===== src/rtl/execute.sv =====
// execute: single-issue execute stage with one-cycle ALU/memory/branch ops and a 16-cycle shift-add multiplier
module execute (
  input  logic        clk,
  input  logic        rst,
  input  logic        in_valid,
  input  logic [3:0]  op,
  input  logic [15:0] src1,
  input  logic [15:0] src2,
  input  logic [15:0] imm,
  input  logic [15:0] pc,
  input  logic [3:0]  dst,
  output logic        stall,
  output logic [15:0] val1,
  output logic [15:0] val2,
  output logic [15:0] val3,
  output logic        is_mem_read,
  output logic        is_mem_write,
  output logic        is_reg_write,
  output logic        do_branch,
  output logic [15:0] branch_addr,
  output logic        do_exe_mem_write,
  output logic [15:0] exe_mem_result,
  output logic [15:0] exe_mem_addr
);
  typedef enum logic {IDLE, MUL} state_t;
  state_t state;
  logic [3:0] cnt, mdst;
  logic [15:0] ma, mb, acc, sum, alu;
  logic take, is_alu;
  assign stall = state == MUL;
  assign take = in_valid && !stall && !do_branch;
  assign is_alu = op >= 4'd1 && op <= 4'd5;
  assign sum = acc + (mb[0] ? ma : 16'd0);
  always_comb begin
    alu = op == 4'd1 ? src1 + src2 :
          op == 4'd2 ? src1 - src2 :
          op == 4'd3 ? src1 & src2 :
          op == 4'd4 ? src1 | src2 : src1 << src2[3:0];
  end
  always_ff @(posedge clk or posedge rst) begin
    if (rst) begin
      state <= IDLE;
      {cnt, mdst, ma, mb, acc} <= '0;
      {val1, val2, val3, is_mem_read, is_mem_write, is_reg_write} <= '0;
      {do_branch, branch_addr, do_exe_mem_write, exe_mem_result, exe_mem_addr} <= '0;
    end else begin
      {val1, val2, val3, is_mem_read, is_mem_write, is_reg_write} <= '0;
      {do_branch, branch_addr, do_exe_mem_write, exe_mem_result, exe_mem_addr} <= '0;
      if (stall) begin
        acc <= sum;
        ma <= ma << 1;
        mb <= mb >> 1;
        cnt <= cnt + 4'd1;
        if (cnt == 4'd15) begin
          state <= IDLE;
          do_exe_mem_write <= 1'b1;
          exe_mem_result <= sum;
          exe_mem_addr <= {12'b0, mdst};
        end
      end else if (take) begin
        if (is_alu) begin
          do_exe_mem_write <= 1'b1;
          exe_mem_result <= alu;
          exe_mem_addr <= {12'b0, dst};
        end
        case (op)
          4'd6: begin
            val1 <= src1;
            val2 <= imm;
            val3 <= {12'b0, dst};
            is_mem_read <= 1'b1;
            is_reg_write <= 1'b1;
          end
          4'd7: begin
            val1 <= src1;
            val2 <= imm;
            val3 <= src2;
            is_mem_write <= 1'b1;
          end
          4'd8: begin
            do_branch <= src1 == src2;
            branch_addr <= src1 == src2 ? pc + imm : 16'd0;
          end
          4'd9: begin
            do_branch <= 1'b1;
            branch_addr <= src1 + imm;
          end
          4'd10: begin
            state <= MUL;
            cnt <= '0;
            acc <= '0;
            ma <= src1;
            mb <= src2;
            mdst <= dst;
          end
          default: ;
        endcase
      end
    end
  end
endmodule


===== config.mk =====
export PLATFORM = ihp-sg13g2
export DESIGN_NAME = execute
export DESIGN_NICKNAME = d
export VERILOG_FILES = /design/src/rtl/execute.sv
export SDC_FILE = /design/constraint.sdc
export NUM_CORES = 1
export LEC_CHECK = 0
export ABC_CLOCK_PERIOD_IN_PS = 3350
export BUFFER_PORTS_ARGS = -buffer_cell sg13g2_buf_4
export CAP_MARGIN = 5
export CORE_MARGIN = 24
export CORE_UTILIZATION = 30
export DETAILED_ROUTE_END_ITERATION = 8
export SYNTH_ARGS = -nofsm -noshare
export SYNTH_HDL_FRONTEND = slang
export SYNTH_SLANG_ARGS = --single-unit

===== constraint.sdc =====
create_clock -name clk -period 3.35 [get_ports clk]
set_input_delay 0.67 -clock clk [delete_from_list [all_inputs] [get_ports clk]]
set_output_delay 0.67 -clock clk [all_outputs]
set_load 0.03 [all_outputs]

== Yosys cells after proc, flatten, opt, wreduce, memory -nomap -nowiden ==
Index checks and enable logic that the tools add are counted.

* Add/sub/neg operators: 6
* Eq/ne operators: 11
* Bitwise gates (word level): 3
* Muxes and demuxes: 55
* Reductions and logical operators: 10
* $lt $le $gt $ge: 2
* Shift-type cells: 1

{| class="wikitable"
|+ Operator list
! cell !! count
|-
| 16-bit 2-to-1 mux || 30
|-
| 16-bit adder || 4
|-
| 16-bit one-hot mux with 2 select lines || 2
|-
| 4-bit 2-to-1 mux || 6
|-
| 16-bit AND || 1
|-
| 16-bit equality test || 1
|-
| 4-bit equality test (second input constant) || 4
|-
| 1-bit 2-to-1 mux || 16
|-
| 16-bit OR || 1
|-
| 16-bit by 4-bit left shift with 16-bit output || 1
|-
| 16-bit subtractor || 1
|-
| 4-bit by 3-bit equality test with 1-bit output (second input constant) || 3
|-
| 4-bit by 2-bit equality test with 1-bit output (second input constant) || 2
|-
| 4-bit by 1-bit adder with 4-bit output (second input constant) || 1
|-
| 4-bit by 1-bit equality test with 1-bit output (second input constant) || 1
|-
| 4-bit by 1-bit greater-or-equal comparator with 1-bit output (second input constant) || 1
|-
| 4-bit by 3-bit <= comparator with 1-bit output (second input constant) || 1
|-
| 2-bit nonzero test || 2
|-
| 1-bit logical AND || 3
|-
| 3-bit AND reduction || 1
|-
| 1-bit logical NOT || 2
|-
| 1-bit one-hot mux with 2 select lines || 1
|-
| 2-bit AND reduction || 1
|-
| 2-bit OR reduction || 1
|-
| 1-bit NOT || 1
|}

* Logic and storage cells: 104
* Flip-flop bits (word level): 157
* Output and inout bits: 102
* Input port bits: 75

== Logic depth before layout (Yosys ltp) ==
Gate-level depths: netlist of run 1.

* Word-level depth: 8
* Mapped depth: 14
* Gate-level depth less buffers: 12

== Worst setup path before layout of run 1 ==
No wires, ideal clock.

* Path kind: in2reg
* Start: input src1[1]
* End: register exe_mem_result[14]
* Slack: 1.020 ns
* Arrival time: 2.207 ns
* Cell stages on the path: 13
* Buffers on the path: 1
* Library setup time: 0.123 ns
* Required time: 3.227 ns
* Path through: buf_2 > a22oi_1 > a21oi_2 > a221oi_1 > nor3_1 > nor4_2 > a221oi_1 > o21ai_1 > a21oi_1 > o21ai_1 > mux2_1 > o21ai_1 > o21ai_1

* Word-level cells in the longest chain between the ends: 8
* Elaborated cells on any way between the ends: 10
* Those cells by class: 2 x add/sub; 1 x shift; 7 x mux

{| class="wikitable"
|+ Ends and longest elaborated chain
! what !! RTL line !! text
|-
| start: declaration || 7 || <nowiki>input logic [15:0] src1,</nowiki>
|-
| branches (longest 4 deep; another with 16-bit subtractor) || -- ||
|-
| 16-bit 2-to-1 mux (*) || 35 || <nowiki>alu = op == 4'd1 ? src1 + src2 :</nowiki>
|-
| 16-bit 2-to-1 mux (*) || 61 || <nowiki>if (is_alu) begin</nowiki>
|-
| 16-bit 2-to-1 mux (*) || 60 || <nowiki>end else if (take) begin</nowiki>
|-
| 16-bit 2-to-1 mux (*) || 49 || <nowiki>if (stall) begin</nowiki>
|-
| end signal: assignment || 57 || <nowiki>exe_mem_result <= sum;</nowiki>
|-
| end signal: assignment || 63 || <nowiki>exe_mem_result <= alu;</nowiki>
|-
| end: declaration || 22 || <nowiki>output logic [15:0] exe_mem_result,</nowiki>
|}

Every way passes the cells marked *.
A chain may end at the register's enable or synchronous reset.

== Worst setup path after layout of run 1 ==
* Start: input src1[6]
* End: register exe_mem_result[14]

The elaborated chain is that of the path after synthesis.

==> impl_metrics.py, run 1 <==
metrics = {
    "setup_path": {
        "worstPathArrival_ns": 2.85,
        "worstPathMaxFanout": 7,
        "start_kind": "input port",
        "crit_required_ns": 3.60,
        "worstSetupPathType": "input port to flip-flop",
        "crit_path_end_kind": "flip-flop",
    },
    "cts": {
        "cts_resized": 0,
        "clockRootBuffer": "buf_8",
        "ctsHoldBuffers": 0,
        "cts_made_buffers": 49,
        "cts_tree": "built",
        "cts_max_level": 5,
        "cts.sinks": 145,
        "clock_path_buffers": 3,
        "postCtsSetupBuffers": 0,
        "clk_pin_slew_worst_paths_ns": 0.03,
        "clk_latency_ns": 0.38,
    },
    "power": {
        "power_mw": 6.64,
        "ir_worst_vdd_mv": 6.60,
        "p_per_area_nw_per_um2": 284,
        "p_leak_nw": 2640,
    },
    "synthesis": {
        "avgSynthCellArea_um2": 13.5,
        "netlist-cell-type-count": 35,
        "yosysSeqAreaShare_pct": 36.3,
        "synth-main-ff-cell": "dfrbpq_1",
        "ys_seq_elements": 145,
        "syn_inst": 1452,
        "syn_area_um2": 19600,
        "yosys_warnings": 1,
    },
    "timing": {
        "period_needed_ns": 2.59,
        "worst_pin_slew_ns": 0.601,
        "drv_fanout": 1,
        "rsz0062_at_grt": "false",
        "fin_setup_tns_ns": 0,
        "setup_viol": 0,
        "max_freq_mhz": 385,
        "final_max_slew_viol_count": 0,
        "whs_ns": 0.294,
        "fin_skew_ns": 0.0143,
        "post-route-period-util_pct": 77.4,
        "worst_slack_ns": 0.756,
        "slew-limit-headroom_pct": 76.0,
        "hold_viol": 0,
    },
    "detailed_routing": {
        "ant_nets": 0,
        "via_per_inst": 6.60,
        "drt-pass1-iter-count": 5,
        "detail_route.wl_per_cell_um": 32.7,
        "num_vias": 11043,
        "drc": 0,
        "drt_iter0_drc": 822,
        "wirelength_um": 54600,
    },
    "floorplan": {
        "die_x_um": 304,
        "dieHeight_um": 304,
        "core_area_um2": 63700,
        "die-area_um2": 92200,
        "taps": 0,
        "ios": 177,
        "start_util_pct": 30.8,
        "rows": 66,
    },
    "placement": {
        "place_ws_ns": 0.510,
        "placedInstanceArea_um2": 21800,
        "dp_hpwl_um": 44300,
        "gp_congestion": 0.543,
        "port-buffer-count": 164,
    },
    "flow_run": {
        "cap_violations": 0,
    },
    "grt": {
        "grt_overflow": 0,
        "grtUsageTotal_pct": 7.58,
        "grt_pass1_wl_um": 80200,
        "antenna_found_initial": 0,
        "first_global_vias": 10862,
        "grt_start_max_net_pins": 17,
    },
    "final_layout": {
        "nets": 1734,
        "insertedDiodeCount": 0,
        "areaGrowthSynthToFinish_pct": 19.3,
        "final_area_um2": 23400,
        "layout_common_cells": "165 x buf_4, 160 x o21ai_1, 157 x nand2_1",
        "drive_above_1_share_pct": 13.6,
        "final_common_cell": "buf_4",
    },
    "status": {
        "status": "complete, but fails checks",
        "failed_checks": "max-fanout violations",
    },
    "hold_path": {
        "min-delay-path-class": "flip-flop to flip-flop",
    },
}
[critical path: stages]
cell and delay [ns]:
buf_4 0.08, buf_1 0.17, xnor2_1 0.28, a221oi_1 0.16
nand3_1 0.09, nor3_1 0.06, nor4_2 0.28, a221oi_1 0.17
o21ai_1 0.22, a21oi_1 0.11, o21ai_1 0.18, mux2_1 0.20
o21ai_1 0.10, o21ai_1 0.06
[flip-flops by register name, indices dropped and copies added, names as in the netlist]
signal and cells:
acc 16, branch_addr 16, cnt 4, do_branch 1
do_exe_mem_write 1, exe_mem_addr 4, exe_mem_result 16, is_mem_write 1
is_reg_write 1, ma 16, mb 16, mdst 4
stall 1, val1 16, val2 16, val3 16
[cells in the mapped netlist (12+ instances only)]
master	count	area share (%)
a221oi_1	45	3.3
a21oi_1	90	4.2
nand2_1	157	5.8
nand2b_1	22	1.0
a21o_1	27	1.8
nor3_1	35	1.6
nor2_1	119	4.4
nand4_1	17	0.94
a22oi_1	47	2.6
and2_1	76	3.5
inv_1	70	1.9
buf_2	12	0.56
xnor2_1	79	5.9
mux2_1	27	2.5
nand3_1	57	2.6
dfrbpq_1	145	36
nor2b_1	16	0.74
xor2_1	38	2.8
buf_1	137	5.1
or2_1	14	0.65
o21ai_1	160	7.4
[report_power, final]
part	switching, mW	internal, mW	total (mW)
registers	0.194	2.78	2.98
logic	0.929	0.625	1.55
clock network	0.675	1.43	2.11
total	1.80	4.84	6.64
[cell families (layout without fill, tap and decap cells)]
kind of cell	after synthesis	after routing	share of synthesized area, %
compound gates	370	370	19.3
xor+xnor	117	117	8.67
buf+inv	233	442	8.76
flops	145	145	36.3
mux	27	27	2.50
other cells	1	12	0.0370
simple gates	559	559	24.4
[final timing paths]
check | cells after the start | to | from | slack, ns
min | 2 | mb[7] | mb[7] | 0.29
min in group asynchronous | 3 | exe_mem_result[15] | rst | 0.74
max reg2reg | 9 | exe_mem_result[10] | stall | 1.13
min reg2reg | 2 | mb[7] | mb[7] | 0.29
max | 14 | exe_mem_result[14] | src1[6] | 0.76
max in group asynchronous | 5 | val1[4] | rst | 1.95
[routing by layer]
layer / track usage (%) / wire length [um]
Metal2: 18.2 / 27400
Metal3: 12.4 / 24800
Metal4: 0.215 / 2250
Metal5: 0.0442 / 206
[layout make-up]
type / instances / area, um2
flip-flops and latches: 145 / 7100
inverters: 71 / 390
multi-input cells: 1073 / 10800
clock buffers: 49 / 1500
tie cells: 12 / 87.1
repair buffers: 307 / 3430
clock inverters: 15 / 81.6
fillers: 4186 / 40300
[through the flow]
step | util, % | std cells
3_3_place_gp | 34.2 | 1608
4_1_cts | 36.7 | 1672
5_1_grt | 36.7 | 1672
2_1_floorplan | - | 1463
6_report | 36.7 | 1672
3_5_place_dp | 34.2 | 1608
Note: power is estimated with default switching activity, not from simulation.
==> run 2: changes to the inputs <==
--- a/config.mk
+++ b/config.mk
@@ -5,7 +5,7 @@
 export SDC_FILE = /design/constraint.sdc
 export NUM_CORES = 1
 export LEC_CHECK = 0
-export ABC_CLOCK_PERIOD_IN_PS = 3350
+export ABC_CLOCK_PERIOD_IN_PS = 2130
 export BUFFER_PORTS_ARGS = -buffer_cell sg13g2_buf_4
 export CAP_MARGIN = 5
 export CORE_MARGIN = 24
==> constraint.sdc (replaced) <==
create_clock -name clk -period 2.13 [get_ports clk]
set_input_delay 0.426 -clock clk [delete_from_list [all_inputs] [get_ports clk]]
set_output_delay 0.426 -clock clk [all_outputs]
set_load 0.03 [all_outputs]
==> run 2 against run 1 <==
The flow still finishes with violations (max-fanout violations); combinational power up 65%; clock power up 56%; worst setup slack worse by 0.65 ns; largest cell class unchanged.
==> impl_metrics.py, run 2 (synthesis gave the netlist of run 1 again) <==
metrics = {
    "status": {
        "status": "complete, but fails checks",
        "failed_checks": "max-fanout violations",
    },
    "floorplan": {
        "core_area_um2": 63700,
        "die-area_um2": 92200,
        "start_util_pct": 30.8,
        "rows": 66,
        "taps": 0,
        "die_x_um": 304,
        "dieHeight_um": 304,
        "ios": 177,
    },
    "grt": {
        "grt_pass1_wl_um": 80900,
        "grt_start_max_net_pins": 17,
        "antenna_found_initial": 0,
        "first_global_vias": 11189,
        "grtUsageTotal_pct": 7.59,
        "grt_overflow": 0,
    },
    "cts": {
        "cts_max_level": 5,
        "clk_latency_ns": 0.38,
        "clockRootBuffer": "buf_8",
        "clock_path_buffers": 3,
        "cts_made_buffers": 49,
        "cts_tree": "built",
        "clk_pin_slew_worst_paths_ns": 0.03,
        "cts.sinks": 145,
    },
    "power": {
        "ir_worst_vdd_mv": 34.5,
        "p_int_mw": 7.68,
        "p_leak_nw": 2600,
        "power.share.clock_pct": 31.3,
        "p_per_area_nw_per_um2": 428,
        "power.share.sequential_pct": 44.4,
        "switchingPower_mw": 2.81,
        "swShare_pct": 26.8,
        "power_frac_comb_pct": 24.3,
    },
    "setup_path": {
        "crit_buf_inv": 3,
        "crit_slowest_cell": "nor4_2",
        "worstPathMaxFanout": 5,
        "crit_required_ns": 2.38,
        "crit_chain": "buf_4 -> buf_2 -> a22oi_1 -> a21oi_2 -> a221oi_1 -> buf_2 -> nor3_1 -> nor4_2 -> a221oi_1 -> o21ai_1 -> a21oi_1 -> o21ai_1 -> mux2_1 -> o21ai_1 -> o21ai_1",
        "worstSetupPathType": "input port to flip-flop",
        "start_kind": "input port",
        "cp_common_cell": "o21ai_1",
        "path_delay_family": "compound AO/OA/AOI/OAI gates",
        "critPathMaxStageDelay_ns": 0.22,
        "crit_path_end_kind": "flip-flop",
        "worstPathArrival_ns": 2.28,
    },
    "detailed_routing": {
        "drc": 0,
        "route.metal4.wl_um": 2450,
        "detail_route.wl_per_cell_um": 30.2,
        "metal3WireLength_um": 24700,
        "ant_nets": 0,
        "via_per_inst": 6.35,
        "drt-pass1-iter-count": 6,
        "wirelength_um": 54800,
        "drt_iter0_drc": 810,
        "drt-metal2-wl_um": 27500,
        "num_vias": 11518,
    },
    "timing": {
        "period_needed_ns": 2.02,
        "fin_setup_tns_ns": 0,
        "hold_viol": 0,
        "fin_skew_ns": 0.00937,
        "max_freq_mhz": 495,
        "whs_ns": 0.208,
        "worst_pin_slew_ns": 0.464,
        "post-route-period-util_pct": 94.9,
        "final_max_slew_viol_count": 0,
        "setup_viol": 0,
        "slew-limit-headroom_pct": 81.5,
        "drv_fanout": 1,
        "rsz0062_at_grt": "false",
    },
    "final_layout": {
        "final_area_um2": 24500,
        "areaGrowthSynthToFinish_pct": 25.1,
        "final_common_cell": "buf_1",
        "drive_above_1_share_pct": 13.8,
        "insertedDiodeCount": 0,
        "nets": 1877,
        "stdcell_count": 1815,
        "layout_common_cells": "257 x buf_1, 167 x buf_4, 160 x o21ai_1",
        "fin_util_pct": 38.5,
    },
    "placement": {
        "gp_congestion": 0.549,
        "placedInstanceArea_um2": 22900,
        "port-buffer-count": 164,
        "placed_cells": 1750,
        "dp_hpwl_um": 44800,
    },
    "hold_path": {
        "min-delay-path-class": "input port to flip-flop",
    },
    "flow_run": {
        "cap_violations": 0,
    },
}
-- run 2: cell types whose count changed in the layout (fill, tap and decap cells not counted), sizes merged --
cell  delta
buf    +143
-- run 2: worst register-to-register path: stages, from the launching register on --
cell and delay, ns:
dfrbpq_1 0.25, a21o_1 0.16, nand3b_1 0.10, and4_1 0.12
or4_1 0.24, and2_1 0.14, nor2_1 0.12, nand3b_1 0.12
and2_1 0.13, mux2_1 0.18, nand3_1 0.07, nand3_1 0.13
o21ai_1 0.06
-- run 2: what timing repair did --
item | in CTS | in global routing
gates resized for setup | 0 | 0
setup endpoints to repair | 0 | 2
hold buffers | 0 | 0
setup buffers | 0 | 1
-- run 2: worst paths after layout --
path,from,end,slack (ns),cells after the start
worst max-delay path,src1[0],exe_mem_result[14],0.11,15
worst min-delay path,imm[8],val2[8],0.21,2
worst max register to register,ma[0],exe_mem_result[13],0.16,12
worst min register to register,ma[13],ma[13],0.30,2
max in group asynchronous,rst,branch_addr[6],1.12,5
min in group asynchronous,rst,mb[8],0.40,2
-- run 2: power by group through the flow --
stage	combinational [mW]	clock, mW	sequential, mW
floorplan	1.85	0	4.57
finish	2.55	3.29	4.66
CTS	2.54	3.33	4.66
global placement	2.47	0	4.67
global route	2.82	3.46	4.70
detailed placement	2.52	0	4.68
-- run 2: per-stage QoR --
step / power (mW) / setup WS (ns)
2_1_floorplan: 6.42 / 0.0441
3_3_place_gp: 7.14 / -0.252
3_5_place_dp: 7.21 / -0.295
4_1_cts: 10.5 / 0.117
5_1_grt: 11.0 / 0.0111
6_report: 10.5 / 0.108
-- run 2: layout make-up --
class                           count  area [um2]
Tie cell                           12        87.1
Inverter                           71         390
Clock buffer                       49        1500
Timing Repair Buffer              450        4580
Clock inverter                     15        81.6
Sequential cell                   145        7100
Multi-Input combinational cell   1073       10800
Fill cell                        4069       39200
-- run 2: per-layer routing --
| layer | share of wire (%) | track usage [%] |
|---|---|---|
| Metal5 | 0.16 | 0 |
| Metal4 | 4.5 | 0.179 |
| Metal3 | 45 | 12.5 |
| Metal2 | 50 | 18.3 |
